File: src/rtl/dmem_arb_pkg.sv
// Shared types for the data-memory arbiter: FSM state, owner, range check.
// Build option: DMEM_ARB_RR_EN selects round-robin arbitration.
package dmem_arb_pkg;

  localparam int unsigned ADDR_W = 32;
  localparam int unsigned DATA_W = 32;

  typedef enum logic {
    IDLE      = 1'b0,
    DMA_BURST = 1'b1
  } state_e;

  typedef enum logic {
    OWN_CORE = 1'b0,
    OWN_DMA  = 1'b1
  } owner_e;

  function automatic logic in_range(
    input logic [ADDR_W-1:0] addr,
    input int unsigned       depth
  );
    return addr < depth;
  endfunction

endpackage

File: src/rtl/dmem_arbiter_if.sv
// Bus bundle between requesters (core, DMA), arbiter and data memory.
// slave: arbiter side; master: requester/memory side.
interface dmem_arbiter_if
  import dmem_arb_pkg::*;
#(
  parameter int unsigned LEN_W = 4
);
  logic              core_req_i;
  logic              core_we_i;
  logic [ADDR_W-1:0] core_addr_i;
  logic [DATA_W-1:0] core_wdata_i;
  logic              core_gnt_o;
  logic              core_rvalid_o;
  logic [DATA_W-1:0] core_rdata_o;
  logic              core_err_o;

  logic              dma_req_i;
  logic              dma_we_i;
  logic [ADDR_W-1:0] dma_addr_i;
  logic [LEN_W-1:0]  dma_len_i;
  logic [DATA_W-1:0] dma_wdata_i;
  logic              dma_gnt_o;
  logic              dma_beat_o;
  logic [LEN_W-1:0]  dma_idx_o;
  logic              dma_rvalid_o;
  logic [DATA_W-1:0] dma_rdata_o;
  logic              dma_done_o;
  logic              dma_err_o;

  logic              mem_we_o;
  logic [ADDR_W-1:0] mem_addr_o;
  logic [DATA_W-1:0] mem_wdata_o;
  logic [DATA_W-1:0] mem_rdata_i;

  modport slave (
    input  core_req_i, core_we_i, core_addr_i, core_wdata_i,
    output core_gnt_o, core_rvalid_o, core_rdata_o, core_err_o,
    input  dma_req_i, dma_we_i, dma_addr_i, dma_len_i, dma_wdata_i,
    output dma_gnt_o, dma_beat_o, dma_idx_o, dma_rvalid_o,
    output dma_rdata_o, dma_done_o, dma_err_o,
    output mem_we_o, mem_addr_o, mem_wdata_o,
    input  mem_rdata_i
  );

  modport master (
    output core_req_i, core_we_i, core_addr_i, core_wdata_i,
    input  core_gnt_o, core_rvalid_o, core_rdata_o, core_err_o,
    output dma_req_i, dma_we_i, dma_addr_i, dma_len_i, dma_wdata_i,
    input  dma_gnt_o, dma_beat_o, dma_idx_o, dma_rvalid_o,
    input  dma_rdata_o, dma_done_o, dma_err_o,
    input  mem_we_o, mem_addr_o, mem_wdata_o,
    output mem_rdata_i
  );

endinterface

File: src/rtl/dmem_burst_counter.sv
// DMA burst beat counter: latches base/len on start, emits idx/addr/last.
// Ports: start_i, step_i (beat issued), base_i, len_i -> idx_o, addr_o, last_o.
module dmem_burst_counter
  import dmem_arb_pkg::*;
#(
  parameter int unsigned LEN_W    = 4,
  parameter int unsigned ADDR_INC = 1
) (
  input  logic              clk_i,
  input  logic              reset_ni,
  input  logic              start_i,
  input  logic              step_i,
  input  logic [ADDR_W-1:0] base_i,
  input  logic [LEN_W-1:0]  len_i,
  output logic [LEN_W-1:0]  idx_o,
  output logic [ADDR_W-1:0] addr_o,
  output logic              last_o
);

  logic [ADDR_W-1:0] base_q, base_d;
  logic [LEN_W-1:0]  len_q, len_d;
  logic [LEN_W-1:0]  idx_q, idx_d;

  // The start cycle issues beat 0 straight from the request inputs.
  always_comb begin
    base_d = start_i ? base_i : base_q;
    len_d  = start_i ? len_i : len_q;
    idx_o  = start_i ? '0 : idx_q;
    addr_o = base_d + 32'(idx_o) * 32'(ADDR_INC);
    last_o = (idx_o == len_d);
    idx_d  = idx_q;
    if (step_i) begin
      idx_d = last_o ? '0 : idx_o + LEN_W'(1);
    end
  end

  always_ff @(posedge clk_i or negedge reset_ni) begin
    if (!reset_ni) begin
      base_q <= '0;
      len_q  <= '0;
      idx_q  <= '0;
    end else begin
      base_q <= base_d;
      len_q  <= len_d;
      idx_q  <= idx_d;
    end
  end

endmodule

File: src/rtl/dmem_arbiter.sv
// Arbitrates the single-port data memory between core and DMA bursts.
// Ports: clk_i, reset_ni, bus (slave). Option: DMEM_ARB_RR_EN = round-robin.
module dmem_arbiter
  import dmem_arb_pkg::*;
#(
  parameter int unsigned DEPTH    = 1024,
  parameter int unsigned LEN_W    = 4,
  parameter int unsigned ADDR_INC = 1
) (
  input logic           clk_i,
  input logic           reset_ni,
  dmem_arbiter_if.slave bus
);

  state_e            state_q, state_d;
  logic              idle, core_win;
  logic              core_gnt, dma_gnt, beat;
  logic              core_ok, beat_ok, beat_we;
  logic [LEN_W-1:0]  beat_idx;
  logic [ADDR_W-1:0] beat_addr;
  logic              beat_last;

  logic              dma_we_q, dma_we_d;
  logic              core_rvalid_q, core_rvalid_d;
  logic [DATA_W-1:0] core_rdata_q, core_rdata_d;
  logic              core_err_q, core_err_d;
  logic              dma_rvalid_q, dma_rvalid_d;
  logic [DATA_W-1:0] dma_rdata_q, dma_rdata_d;
  logic              dma_done_q, dma_done_d;
  logic              dma_err_q, dma_err_d;

  logic              mem_we;
  logic [ADDR_W-1:0] mem_addr;
  logic [DATA_W-1:0] mem_wdata;

`ifdef DMEM_ARB_RR_EN
  // Owner preferred on a tie; flips to the other side on every grant.
  owner_e prio_q, prio_d;

  always_comb begin
    core_win = !bus.dma_req_i || (prio_q == OWN_CORE);
    prio_d   = prio_q;
    if (core_gnt) prio_d = OWN_DMA;
    if (dma_gnt)  prio_d = OWN_CORE;
  end

  always_ff @(posedge clk_i or negedge reset_ni) begin
    if (!reset_ni) prio_q <= OWN_CORE;
    else           prio_q <= prio_d;
  end
`else
  assign core_win = 1'b1;
`endif

  dmem_burst_counter #(
    .LEN_W   (LEN_W),
    .ADDR_INC(ADDR_INC)
  ) u_cnt (
    .clk_i   (clk_i),
    .reset_ni(reset_ni),
    .start_i (dma_gnt),
    .step_i  (beat),
    .base_i  (bus.dma_addr_i),
    .len_i   (bus.dma_len_i),
    .idx_o   (beat_idx),
    .addr_o  (beat_addr),
    .last_o  (beat_last)
  );

  // Grants are gated by reset so all outputs drop while it is held.
  always_comb begin
    idle     = reset_ni && (state_q == IDLE);
    core_gnt = idle && bus.core_req_i && core_win;
    dma_gnt  = idle && bus.dma_req_i && !core_gnt;
    beat     = dma_gnt || (reset_ni && (state_q == DMA_BURST));
    beat_we  = dma_gnt ? bus.dma_we_i : dma_we_q;
    dma_we_d = beat_we;
    core_ok  = in_range(bus.core_addr_i, DEPTH);
    beat_ok  = in_range(beat_addr, DEPTH);

    state_d = state_q;
    if (dma_gnt && !beat_last) state_d = DMA_BURST;
    if ((state_q == DMA_BURST) && beat_last) state_d = IDLE;
  end

  always_comb begin
    mem_we    = 1'b0;
    mem_addr  = '0;
    mem_wdata = '0;
    unique case (1'b1)
      core_gnt: begin
        mem_we    = bus.core_we_i && core_ok;
        mem_addr  = bus.core_addr_i;
        mem_wdata = bus.core_we_i ? bus.core_wdata_i : '0;
      end
      beat: begin
        mem_we    = beat_we && beat_ok;
        mem_addr  = beat_addr;
        mem_wdata = beat_we ? bus.dma_wdata_i : '0;
      end
      default: ;
    endcase
  end

  always_comb begin
    core_rvalid_d = core_gnt;
    core_rdata_d  = (core_gnt && !bus.core_we_i && core_ok) ?
                    bus.mem_rdata_i : '0;
    core_err_d    = core_gnt && !core_ok;
    dma_rvalid_d  = beat && !beat_we;
    dma_rdata_d   = (beat && !beat_we && beat_ok) ?
                    bus.mem_rdata_i : '0;
    dma_done_d    = beat && beat_last;
    dma_err_d     = dma_gnt ? !beat_ok :
                    (dma_err_q || (beat && !beat_ok));
  end

  always_ff @(posedge clk_i or negedge reset_ni) begin
    if (!reset_ni) begin
      state_q       <= IDLE;
      dma_we_q      <= 1'b0;
      core_rvalid_q <= 1'b0;
      core_rdata_q  <= '0;
      core_err_q    <= 1'b0;
      dma_rvalid_q  <= 1'b0;
      dma_rdata_q   <= '0;
      dma_done_q    <= 1'b0;
      dma_err_q     <= 1'b0;
    end else begin
      state_q       <= state_d;
      dma_we_q      <= dma_we_d;
      core_rvalid_q <= core_rvalid_d;
      core_rdata_q  <= core_rdata_d;
      core_err_q    <= core_err_d;
      dma_rvalid_q  <= dma_rvalid_d;
      dma_rdata_q   <= dma_rdata_d;
      dma_done_q    <= dma_done_d;
      dma_err_q     <= dma_err_d;
    end
  end

  assign bus.core_gnt_o    = core_gnt;
  assign bus.core_rvalid_o = core_rvalid_q;
  assign bus.core_rdata_o  = core_rdata_q;
  assign bus.core_err_o    = core_err_q;
  assign bus.dma_gnt_o     = dma_gnt;
  assign bus.dma_beat_o    = beat;
  assign bus.dma_idx_o     = beat ? beat_idx : '0;
  assign bus.dma_rvalid_o  = dma_rvalid_q;
  assign bus.dma_rdata_o   = dma_rdata_q;
  assign bus.dma_done_o    = dma_done_q;
  // A new grant clears the previous burst's error at once.
  assign bus.dma_err_o     = dma_err_q && !dma_gnt;
  assign bus.mem_we_o      = mem_we;
  assign bus.mem_addr_o    = mem_addr;
  assign bus.mem_wdata_o   = mem_wdata;

endmodule

File: src/flat_wrapper.sv
// flat-port wrapper written by rule: the top's interface ports become plain ports
module dmem_arbiter_flat import dmem_arb_pkg::*;
#(
  parameter int unsigned DEPTH    = 1024,
  parameter int unsigned LEN_W    = 4,
  parameter int unsigned ADDR_INC = 1
)
  (clk_i, reset_ni, bus_core_req_i, bus_core_we_i, bus_core_addr_i, bus_core_wdata_i, bus_core_gnt_o, bus_core_rvalid_o, bus_core_rdata_o, bus_core_err_o, bus_dma_req_i, bus_dma_we_i, bus_dma_addr_i, bus_dma_len_i, bus_dma_wdata_i, bus_dma_gnt_o, bus_dma_beat_o, bus_dma_idx_o, bus_dma_rvalid_o, bus_dma_rdata_o, bus_dma_done_o, bus_dma_err_o, bus_mem_we_o, bus_mem_addr_o, bus_mem_wdata_o, bus_mem_rdata_i);
  dmem_arbiter_if #(.LEN_W(LEN_W)) bus_i ();
  input logic clk_i;
  input logic reset_ni;
  input wire logic [$bits(bus_i.core_req_i)-1:0] bus_core_req_i;
  input wire logic [$bits(bus_i.core_we_i)-1:0] bus_core_we_i;
  input wire logic [$bits(bus_i.core_addr_i)-1:0] bus_core_addr_i;
  input wire logic [$bits(bus_i.core_wdata_i)-1:0] bus_core_wdata_i;
  output wire logic [$bits(bus_i.core_gnt_o)-1:0] bus_core_gnt_o;
  output wire logic [$bits(bus_i.core_rvalid_o)-1:0] bus_core_rvalid_o;
  output wire logic [$bits(bus_i.core_rdata_o)-1:0] bus_core_rdata_o;
  output wire logic [$bits(bus_i.core_err_o)-1:0] bus_core_err_o;
  input wire logic [$bits(bus_i.dma_req_i)-1:0] bus_dma_req_i;
  input wire logic [$bits(bus_i.dma_we_i)-1:0] bus_dma_we_i;
  input wire logic [$bits(bus_i.dma_addr_i)-1:0] bus_dma_addr_i;
  input wire logic [$bits(bus_i.dma_len_i)-1:0] bus_dma_len_i;
  input wire logic [$bits(bus_i.dma_wdata_i)-1:0] bus_dma_wdata_i;
  output wire logic [$bits(bus_i.dma_gnt_o)-1:0] bus_dma_gnt_o;
  output wire logic [$bits(bus_i.dma_beat_o)-1:0] bus_dma_beat_o;
  output wire logic [$bits(bus_i.dma_idx_o)-1:0] bus_dma_idx_o;
  output wire logic [$bits(bus_i.dma_rvalid_o)-1:0] bus_dma_rvalid_o;
  output wire logic [$bits(bus_i.dma_rdata_o)-1:0] bus_dma_rdata_o;
  output wire logic [$bits(bus_i.dma_done_o)-1:0] bus_dma_done_o;
  output wire logic [$bits(bus_i.dma_err_o)-1:0] bus_dma_err_o;
  output wire logic [$bits(bus_i.mem_we_o)-1:0] bus_mem_we_o;
  output wire logic [$bits(bus_i.mem_addr_o)-1:0] bus_mem_addr_o;
  output wire logic [$bits(bus_i.mem_wdata_o)-1:0] bus_mem_wdata_o;
  input wire logic [$bits(bus_i.mem_rdata_i)-1:0] bus_mem_rdata_i;
  assign bus_i.core_req_i = bus_core_req_i;
  assign bus_i.core_we_i = bus_core_we_i;
  assign bus_i.core_addr_i = bus_core_addr_i;
  assign bus_i.core_wdata_i = bus_core_wdata_i;
  assign bus_core_gnt_o = bus_i.core_gnt_o;
  assign bus_core_rvalid_o = bus_i.core_rvalid_o;
  assign bus_core_rdata_o = bus_i.core_rdata_o;
  assign bus_core_err_o = bus_i.core_err_o;
  assign bus_i.dma_req_i = bus_dma_req_i;
  assign bus_i.dma_we_i = bus_dma_we_i;
  assign bus_i.dma_addr_i = bus_dma_addr_i;
  assign bus_i.dma_len_i = bus_dma_len_i;
  assign bus_i.dma_wdata_i = bus_dma_wdata_i;
  assign bus_dma_gnt_o = bus_i.dma_gnt_o;
  assign bus_dma_beat_o = bus_i.dma_beat_o;
  assign bus_dma_idx_o = bus_i.dma_idx_o;
  assign bus_dma_rvalid_o = bus_i.dma_rvalid_o;
  assign bus_dma_rdata_o = bus_i.dma_rdata_o;
  assign bus_dma_done_o = bus_i.dma_done_o;
  assign bus_dma_err_o = bus_i.dma_err_o;
  assign bus_mem_we_o = bus_i.mem_we_o;
  assign bus_mem_addr_o = bus_i.mem_addr_o;
  assign bus_mem_wdata_o = bus_i.mem_wdata_o;
  assign bus_i.mem_rdata_i = bus_mem_rdata_i;
  dmem_arbiter #(.DEPTH(DEPTH), .LEN_W(LEN_W), .ADDR_INC(ADDR_INC)) u_core (.clk_i(clk_i), .reset_ni(reset_ni), .bus(bus_i));
endmodule
File: config.mk
export PLATFORM = asap7
export DESIGN_NAME = dmem_arbiter_flat
export DESIGN_NICKNAME = d
export VERILOG_FILES = /design/src/rtl/dmem_arb_pkg.sv /design/src/rtl/dmem_arbiter_if.sv /design/src/rtl/dmem_burst_counter.sv /design/src/rtl/dmem_arbiter.sv /design/src/flat_wrapper.sv
export SDC_FILE = /design/constraint.sdc
export NUM_CORES = 1
export LEC_CHECK = 0
export BUFFER_PORTS_ARGS = -buffer_cell BUFx2_ASAP7_75t_R
export CAP_MARGIN = 20
export CORE_ASPECT_RATIO = 1.1
export CORE_MARGIN = 0.75
export CORE_UTILIZATION = 55
export CORNER = BC
export DETAILED_ROUTE_END_ITERATION = 8
export PLACE_DENSITY = 0.88
export SYNTH_ARGS = -nofsm -noshare
export SYNTH_HDL_FRONTEND = slang
export SYNTH_SLANG_ARGS = --single-unit
File: constraint.sdc
# times in ps, capacitances in fF
create_clock -name clk_i -period 1067 [get_ports clk_i]
set_input_delay 266.75 -clock clk_i [delete_from_list [all_inputs] [get_ports clk_i]]
set_output_delay 266.75 -clock clk_i [all_outputs]
set_load 2 [all_outputs]
=== Word-level counts from Yosys, hierarchy flattened ===
Index checks and enable logic that the tools add are counted.
W data, S select, Z words.

* Output and inout port bits: 141
* Register bits: 111
* Logic and storage cells: 61
* Input bits: 170

* Equality and inequality tests: 1
* Add/sub/neg operators: 2
* Bitwise logic cells: 1
* Multiplexer cells: 16
* Reduce and logical (&&, ||, !) cells: 27
* Order comparisons: 2

{| class="wikitable"
|+ Operators by type and width
! cell !! count
|-
| $mux W32 || 5
|-
| $pmux W32 S2 || 2
|-
| $lt A32 B11 Y1 const B || 2
|-
| $add A32 B4 Y32 || 1
|-
| $logic_and A1 B1 Y1 || 17
|-
| $mux W4 || 4
|-
| $logic_not A1 Y1 || 7
|-
| $add A4 B1 Y4 const B || 1
|-
| $eq A4 B4 Y1 || 1
|-
| $mux W1 || 4
|-
| $logic_or A1 B1 Y1 || 2
|-
| $pmux W1 S2 || 1
|-
| $reduce_bool A2 Y1 || 1
|-
| $not A1 Y1 || 1
|}

=== Logic depth before layout (Yosys ltp) ===
Gate-level depths: netlist (run 1).

* Word-level depth: 12
* Mapped depth: 14
* Mapped depth without buffers: 11

=== By module ===
A second synthesis (run 1) with hierarchy kept.

* Cells, all modules: 657
* Area total of the unflattened synthesis: 92.948 um^2

{| class="wikitable"
|+ Modules (own cells, without submodules)
! module !! area an instance (um^2) !! cells each !! instances
|-
| dmem_arbiter || 50.607 || 347 || 1
|-
| dmem_burst_counter || 42.340 || 310 || 1
|}

=== Worst setup path before layout (run 1) ===
No wires, ideal clock.

* Kind: in2out
* Start point: input bus_dma_req_i
* End point: output bus_mem_we_o
* Setup slack: 267.1 ps
* Data required time: 800.2 ps
* Buffers on the path: 3
* Stages: 13
* Data arrival time: 533.1 ps
* Cell sequence: BUFx4f > INVx2 > OR3x1 > BUFx4f > INVx3 > OAI21x1 > OA211x2 > BUFx6f > NAND3x2 > AND5x2 > AND5x2 > AND4x2 > AO32x1

* Cells in the longest elaborated chain, start to end: 7
* Elaborated cells between the ends (all ways): 10

{| class="wikitable"
|+ RTL lines
! item !! RTL line !! text
|-
| start, declared || flat_wrapper.sv:20 || <nowiki>input wire logic [$bits(bus_i.dma_req_i)-1:0] bus_dma_req_i;</nowiki>
|-
| $logic_and A1 B1 Y1 (*) (2 in series) || dmem_arbiter.sv:74 || <nowiki>dma_gnt = idle && bus.dma_req_i && !core_gnt;</nowiki>
|-
| $mux W32 / $mux W4 (equally long branches) || dmem_burst_counter.sv:26, dmem_burst_counter.sv:28 ||
|-
| $add A32 B4 Y32 || dmem_burst_counter.sv:29 || <nowiki>addr_o = base_d + 32'(idx_o) * 32'(ADDR_INC);</nowiki>
|-
| $lt A32 B11 Y1 || dmem_arb_pkg.sv:22 || <nowiki>return addr < depth;</nowiki>
|-
| $logic_and A1 B1 Y1 || dmem_arbiter.sv:97 || <nowiki>mem_we = beat_we && beat_ok;</nowiki>
|-
| $pmux W1 S2 (*) || dmem_arbiter.sv:90 || <nowiki>unique case (1'b1)</nowiki>
|-
| end, declared || flat_wrapper.sv:32 || <nowiki>output wire logic [$bits(bus_i.mem_we_o)-1:0] bus_mem_we_o;</nowiki>
|}

Mark *: on every way between the ends. The rest lies on a longest branch, timed or not.

=== Worst setup path after layout (run 1) ===
* Start point: input bus_core_req_i
* End point: output bus_mem_we_o

* Cells in the longest elaborated chain, start to end: 8
* Elaborated cells between the ends (all ways): 11

{| class="wikitable"
|+ RTL lines
! item !! RTL line !! text
|-
| start, declared || flat_wrapper.sv:12 || <nowiki>input wire logic [$bits(bus_i.core_req_i)-1:0] bus_core_req_i;</nowiki>
|-
| $logic_and A1 B1 Y1 (*) || dmem_arbiter.sv:73 || <nowiki>core_gnt = idle && bus.core_req_i && core_win;</nowiki>
|-
| $logic_not A1 Y1 || dmem_arbiter.sv:74 ||
|-
| $logic_and A1 B1 Y1 || dmem_arbiter.sv:74 ||
|-
| $mux W32 / $mux W4 (equally long branches) || dmem_burst_counter.sv:26, dmem_burst_counter.sv:28 ||
|-
| $add A32 B4 Y32 || dmem_burst_counter.sv:29 ||
|-
| $lt A32 B11 Y1 || dmem_arb_pkg.sv:22 ||
|-
| $logic_and A1 B1 Y1 || dmem_arbiter.sv:97 ||
|-
| $pmux W1 S2 (*) || dmem_arbiter.sv:90 ||
|}

Marked as above.

==> results of run 1 <==
-- sequential cells by signal (all words and copies together) (netlist names) --
signal / cells
u_core.bus.dma_done_o: 1
u_core.bus.dma_rdata_o: 32
u_core.u_cnt.idx_q: 4
u_core.bus.core_rvalid_o: 1
u_core.bus.core_rdata_o: 32
u_core.bus.dma_rvalid_o: 1
u_core.bus.core_err_o: 1
u_core.u_cnt.len_q: 4
u_core.dma_err_q: 1
u_core.dma_we_q: 1
u_core.u_cnt.base_q: 32
u_core.state_q: 1
-- synthesized netlist by cell type, types with 8 or more instances --
master and instances:
AND3x2 30, AND4x1 14, OR4x1 18, OA21x2 35, AND2x2 49, AO31x2 8
OR5x1 8, BUFx2 42, OAI21x1 14, OR3x1 12, XNOR2x2 17, DFFASRHQNx1 111
INVx1 94, NOR2x1 20, OR2x2 12, AO32x1 54, XOR2x2 8, AND3x1 13
AO21x1 28, NAND2x1 54
-- where the power goes --
group / switching (mW) / total (mW) / internal (mW)
clock network: 0.0609 / 0.0942 / 0.0333
registers: 0.0321 / 0.191 / 0.159
logic: 0.205 / 0.409 / 0.204
-- cells by family (layout without fill, tap and decap cells) --
family,count (synthesis),count (layout),share of synthesized area (%)
other,1,111,0.0437
AND/OR/NAND/NOR,249,249,24.4
AO/OA/AOI/OAI,169,169,20.1
adder cells (fa/ha/maj),4,4,0.525
flip-flops,111,111,42.1
XOR/XNOR,25,25,4.01
buffers and inverters,151,431,8.86
-- worst max-delay path: stages --
cell,delay [ps]
BUFx2,38
INVx1,62
AO31x2,31
AOI211x1,34
OA211x2,60
NAND3x2,20
AND5x2,31
AND5x2,28
AND4x2,26
AO32x1,19
BUFx2,17
-- how the worst max path moves through the flow --
stage | startpoint | endpoint | slack, ps | depth (start not counted)
after global placement | bus_core_req_i | bus_mem_we_o | 167 | 11
after detailed placement | bus_core_req_i | bus_mem_we_o | 162 | 11
after global routing | bus_core_req_i | bus_mem_we_o | 143 | 11
after floorplan | bus_dma_req_i | bus_mem_we_o | 267 | 13
after CTS | bus_core_req_i | bus_mem_we_o | 160 | 11
final | bus_core_req_i | bus_mem_we_o | 152 | 11
-- area by class of cell --
cell class                 count  share of cell area (%)
tap                          104                    2.34
clock buffer                  10                   0.888
tie                          111                    3.74
clock inverter                 6                    1.17
sequential                   111                    32.4
inverter                      98                    3.37
timing repair buffer         317                    18.2
multi-input combinational    447                    37.8
-- cells in the final DEF, fill, tap and decap left out, drive strengths merged --
master	synthesis	routed
AOI21	5	5
NOR3	2	2
AO22	2	2
OA211	7	7
AOI22	1	1
TIEHI	1	111
NOR2	20	20
OAI22	4	4
OR2	12	12
DFFASRHQN	111	111
AND3	43	43
OR3	12	12
AOI211	5	5
NAND2	55	55
OR4	19	19
AO222	1	1
AND5	10	10
AND2	50	50
OR5	8	8
AO31	8	8
AO32	54	54
AO221	2	2
AND4	15	15
OA31	2	2
INV	98	100
XNOR2	17	17
CKINVDC	0	4
XOR2	8	8
BUF	53	327
OAI21	14	14
OA21	35	35
MAJ	4	4
NAND3	3	3
AO21	29	29
-- metrics by stage --
stage	std cells	utilization (%)	setup slack [ps]	cell area [um^2]	hold WS [ps]
5_1_grt	1204	72.2	143	130	42.1
4_1_cts	1204	72.2	160	130	40.5
2_1_floorplan	820	-	267	105	38.8
3_5_place_dp	1188	70.7	162	127	40.4
6_report	1204	72.2	152	130	40.8
3_3_place_gp	1186	70.4	167	126	40.1
-- metal layers --
layer | vias up | track usage [%]
M7 | - | 0
M6 | 0 | 0
M5 | 0 | 5.02
M4 | 159 | 4.40
M3 | 825 | 29.2
M2 | 4461 | 29.1
M1 | 3139 | -
==> results.tsv, run 1 <==
metric	value	unit
outcome	finished, final reports clean	
async set-or-reset flop fraction in the synthesized netlist	100	%
routed wire length	2590	um
PostCTS Resize Cnt	0	
Synth area leaders	DFFASRHQNx1, AO32x1, NAND2x1, AND2x2, INVx1	
wire length on M2	790	um
Synth top area share	42.1	%
DIE WIDTH	14.4	um
worst slew pin tran	246	ps
FF-to-FF Start	u_core.state_q$_DFFE_PN0P_	
Mean Syn Cell Area	0.141	um^2
Worst setup SP type	input port	
critical setup path kind	in2out	
max frequency	1090	MHz
Hold Vio Cnt, Final	0	
total chip power	0.694	mW
Slew Viols, Final	0	
core area	180	um^2
DR DRC count	0	
DR vias/cell	7.13	
drt pass-1 iters	4	
Reg area	42.1	um^2
FILL cells	929	
Clock Latency Late Sink	53	ps
M4 WL	387	um
total CTS buffers	9	
data arrival time of the critical path	648	ps
Die Span Y	15.6	um
RePlAce Congestion	0.620	
sequential share of the synthesized area	42.1	%
vias in the first global route	8041	
HP Start	u_core.dma_err_q$_DFF_PN0_	
Max Used Layer	M5	
initial core utilization	55.7	%
CP endpoint kind	output pin	
unrepaired setup endpoints after global routing	no	
DRT iter0 DRCs	176	
Core Rows	52	
Clock transition at path regs	25	ps
GRT overflow	0	
Peak VDD IR	1760	uV
Post-CTS Setup Inserts	0	
CTS tree	done	
vias	8584	
mapped cell area	100	um^2
number of port buffers	310	
capturing point of the worst reg2reg path	u_core.bus.dma_rdata_o[5]$_DFF_PN0_	
Netlist cell types	46	
first-pass GRT wire length	4000	um
DIE AREA	225	um^2
reg2reg path depth	11	
CTS Root Buffer Type	BUFx4	
post-route ant nets	0	
post-DP HPWL	2050	um
setup TNS	0	ps
final setup vio count	0	
Post-layout nets	1265	
critical path required time	800	ps
clock sink count	111	
Power Dens Cells	5350	mW/mm^2
reg2reg setup slack	625	ps
ANT cells	0	
total leakage power	65.7	nW
Max-Cap Viols	0	
Hold Path Class	reg2reg	
fin crit period	915	ps
M3 wire length	1280	um
Total GRT Usage	13.8	%
I/O Pins	311	
Slew HR	23.1	%
hold depth	1	
hold-fix buffers at CTS	0	
pin count of the biggest net entering global routing	114	
multi-input logic area	49.0	um^2
dominant cell type by area after synthesis	DFFASRHQNx1	
share of cells above drive strength 1	47.3	%
Yosys Warn Count	1	
Synth Instances	710	
Worst Path Max Fanout	32	
H-tree Lvls	3	
final period utilization	85.7	%
Area Growth Syn to Fin	29.7	%
ys flop type	DFFASRHQNx1	
Layout Skew	6.00	ps
DR WL/cell	2.15	um
synthesized flop and latch total	111	
clk buf depth	2	
Hold Path End	u_core.dma_err_q$_DFF_PN0_	
No activity file was read; power rests on OpenSTA's default activity.
==> inputs of run 2 (changes only) <==
--- a/config.mk
+++ b/config.mk
@@ -13,6 +13,7 @@
 export CORNER = BC
 export DETAILED_ROUTE_END_ITERATION = 8
 export PLACE_DENSITY = 0.88
+export RECOVER_POWER = 25
 export SYNTH_ARGS = -nofsm -noshare
 export SYNTH_HDL_FRONTEND = slang
 export SYNTH_SLANG_ARGS = --single-unit
==> run 2 against run 1 <==
- the flow now finishes with violations (capacitance limit, slew limit)
- final area about the same
- sequential power barely moved
- via count about the same
- total power is essentially flat
- register-to-register slack is essentially flat
- critical path type unchanged
- highest routed layer unchanged
- clock-buffer cell count did not move
- global-route usage stayed put
- combinational power barely moved
- worst hold slack is the same
- clock skew hardly changed
- utilization barely moved
==> results.tsv, run 2 (synthesis results as in run 1) <==
metric	value	unit	change
Slew HR	-32.7	%	was 23.1%
DR vias/cell	7.13		about the same
Slew Viols, Final	114		was 0
post-DP HPWL	2050	um	unchanged
most common cell after layout, fill and taps aside	BUFx2		unchanged
M3 wire length	1280	um	unchanged
Worst Path Max Fanout	113		was 32
first-pass GRT wire length	4000	um	unchanged
data arrival time of the critical path	689	ps	was 648 ps
Power Dens Cells	5360	mW/mm^2	was 5350 mW/mm^2
Die Span Y	15.6	um	unchanged
Switch Pwr	0.298	mW	about the same
final period utilization	89.6	%	was 85.7%
vias in the first global route	8041		unchanged
Max-Cap Viols	1		was 0
PostCTS Resize Cnt	0		unchanged
drt pass-1 iters	4		unchanged
DIE AREA	225	um^2	unchanged
ANT cells	0		unchanged
CP max stage delay	151	ps	was 62 ps
critical path required time	800	ps	about the same
DRT iter0 DRCs	176		unchanged
DR WL/cell	2.15	um	unchanged
clk buf depth	2		unchanged
max frequency	1050	MHz	was 1090 MHz
routed wire length	2590	um	unchanged
failing checks	capacitance limit, slew limit		
H-tree Lvls	3		unchanged
Final Util	72.1	%	was 72.2%
Clock transition at path regs	25	ps	about the same
Peak VDD IR	1760	uV	about the same
Worst setup SP type	input port		unchanged
CTS Root Buffer Type	BUFx4		unchanged
initial core utilization	55.7	%	unchanged
CP endpoint kind	output pin		unchanged
unrepaired setup endpoints after global routing	no		unchanged
I/O Pins	311		unchanged
critical setup path kind	in2out		unchanged
RePlAce Congestion	0.620		unchanged
share of cells above drive strength 1	47.3	%	unchanged
Core Rows	52		unchanged
DIE WIDTH	14.4	um	unchanged
FILL cells	929		unchanged
CP most frequent cell	BUFx2		
Post-layout nets	1265		unchanged
clock sink count	111		unchanged
Post-CTS Setup Inserts	0		unchanged
Hold Path Class	reg2reg		unchanged
Sw Share	42.8	%	was 42.9%
post-route ant nets	0		unchanged
internal cell power	0.397	mW	about the same
slowest stage cell, crit path	NAND2x1		was INVx1
Hold Vio Cnt, Final	0		unchanged
CTS tree	done		unchanged
Area Growth Syn to Fin	29.6	%	was 29.7%
Crit path max-delay family	simple AND/OR/NAND/NOR gates		was compound AO/OA/AOI/OAI gates
Total GRT Usage	13.8	%	unchanged
Layout Skew	6.00	ps	about the same
M4 WL	387	um	unchanged
outcome	finished, violations left		was finished, final reports clean
setup TNS	0	ps	unchanged
pin count of the biggest net entering global routing	114		unchanged
worst slew pin tran	425	ps	was 246 ps
hold-fix buffers at CTS	0		unchanged
total leakage power	65.7	nW	about the same
Reg power frac	27.6	%	was 27.5%
DR DRC count	0		unchanged
vias	8585		was 8,584
core area	180	um^2	unchanged
most frequent cells in the layout	BUFx2, DFFASRHQNx1, TIEHIx1		unchanged
Clock Power Share	13.6	%	about the same
worst path buffer plus inverter count	4		was 3
number of port buffers	310		unchanged
combinational share of power	58.9	%	about the same
fin crit period	956	ps	was 915 ps
critical-path cell list	BUFx2, BUFx2, NAND2x1, INVx1, AND2x2, AO32x1, BUFx2		was BUFx2, INVx1, AO31x2, AOI211x1, OA211x2, NAND3x2, AND5x2, AND5x2, AND4x2, AO32x1, BUFx2
reg2reg setup slack	625	ps	about the same
GRT overflow	0		unchanged
total CTS buffers	9		unchanged
Clock Latency Late Sink	53	ps	about the same
final setup vio count	0		unchanged
wire length on M2	790	um	unchanged
-- run 2: worst paths after layout --
kind                                                        end  cells after the start                        from
hold / removal                       u_core.dma_err_q$_DFF_PN0_                      1  u_core.dma_err_q$_DFF_PN0_
setup / recovery                                   bus_mem_we_o                      7                    reset_ni
hold reg to reg                      u_core.dma_err_q$_DFF_PN0_                      1  u_core.dma_err_q$_DFF_PN0_
setup reg to reg            u_core.bus.dma_rdata_o[5]$_DFF_PN0_                     11  u_core.state_q$_DFFE_PN0P_
min in group asynchronous      u_core.u_cnt.base_q[8]$_DFF_PN0_                      2                    reset_ni
max in group asynchronous  u_core.bus.dma_rdata_o[24]$_DFF_PN0_                      2                    reset_ni
-- run 2: layout make-up --
class | count | area, um^2 | share of cell area (%)
flip-flops and latches | 111 | 42.1 | 32.5
clock inverters | 6 | 1.52 | 1.17
repair buffers | 317 | 23.5 | 18.2
clock buffers | 10 | 1.15 | 0.889
tie cells | 111 | 4.86 | 3.75
well taps | 104 | 3.03 | 2.34
inverters | 98 | 4.37 | 3.37
multi-input cells | 447 | 49.0 | 37.8
-- run 2: worst reg2reg max path: stages (launching register included) --
cell and delay [ps]:
DFFASRHQNx1 67, NAND2x2 34, OR3x2 25, BUFx3 44, AND4x1 44, OA211x2 38, AO21x1 24, AND5x2 31
AND5x2 28, AND4x2 26, BUFx3 33, AND3x2 35
-- run 2: stage by stage --
| step | hold WS (ps) | power, mW | instances | worst slack [ps] | area, um^2 |
|---|---|---|---|---|---|
| finish | 40.8 | 0.695 | 1204 | 111 | 130 |
| global route | 42.1 | 0.715 | 1204 | 83.8 | 130 |
| CTS | 40.5 | 0.692 | 1204 | 160 | 130 |
| detailed placement | 40.4 | 0.600 | 1188 | 162 | 127 |
| global placement | 40.1 | 0.595 | 1186 | 167 | 126 |
| floorplan | 38.8 | 0.517 | 820 | 267 | 105 |
-- run 2: layer usage --
layer  vias to the layer above  GRT usage, %  share of wire (%)
M1                        3139             -                  -
M4                         159          4.40                 15
M6                           0             0                  0
M5                           0          5.02                5.1
M7                           -             0                  0
M2                        4462          29.1                 30
M3                         825          29.2                 49
-- run 2: power by group through the flow --
stage | clock [mW] | combinational [mW] | sequential [mW]
after floorplan | 0 | 0.331 | 0.187
after global placement | 0 | 0.401 | 0.194
after detailed placement | 0 | 0.405 | 0.194
after CTS | 0.0945 | 0.406 | 0.191
after global routing | 0.0989 | 0.423 | 0.194
final | 0.0942 | 0.409 | 0.192
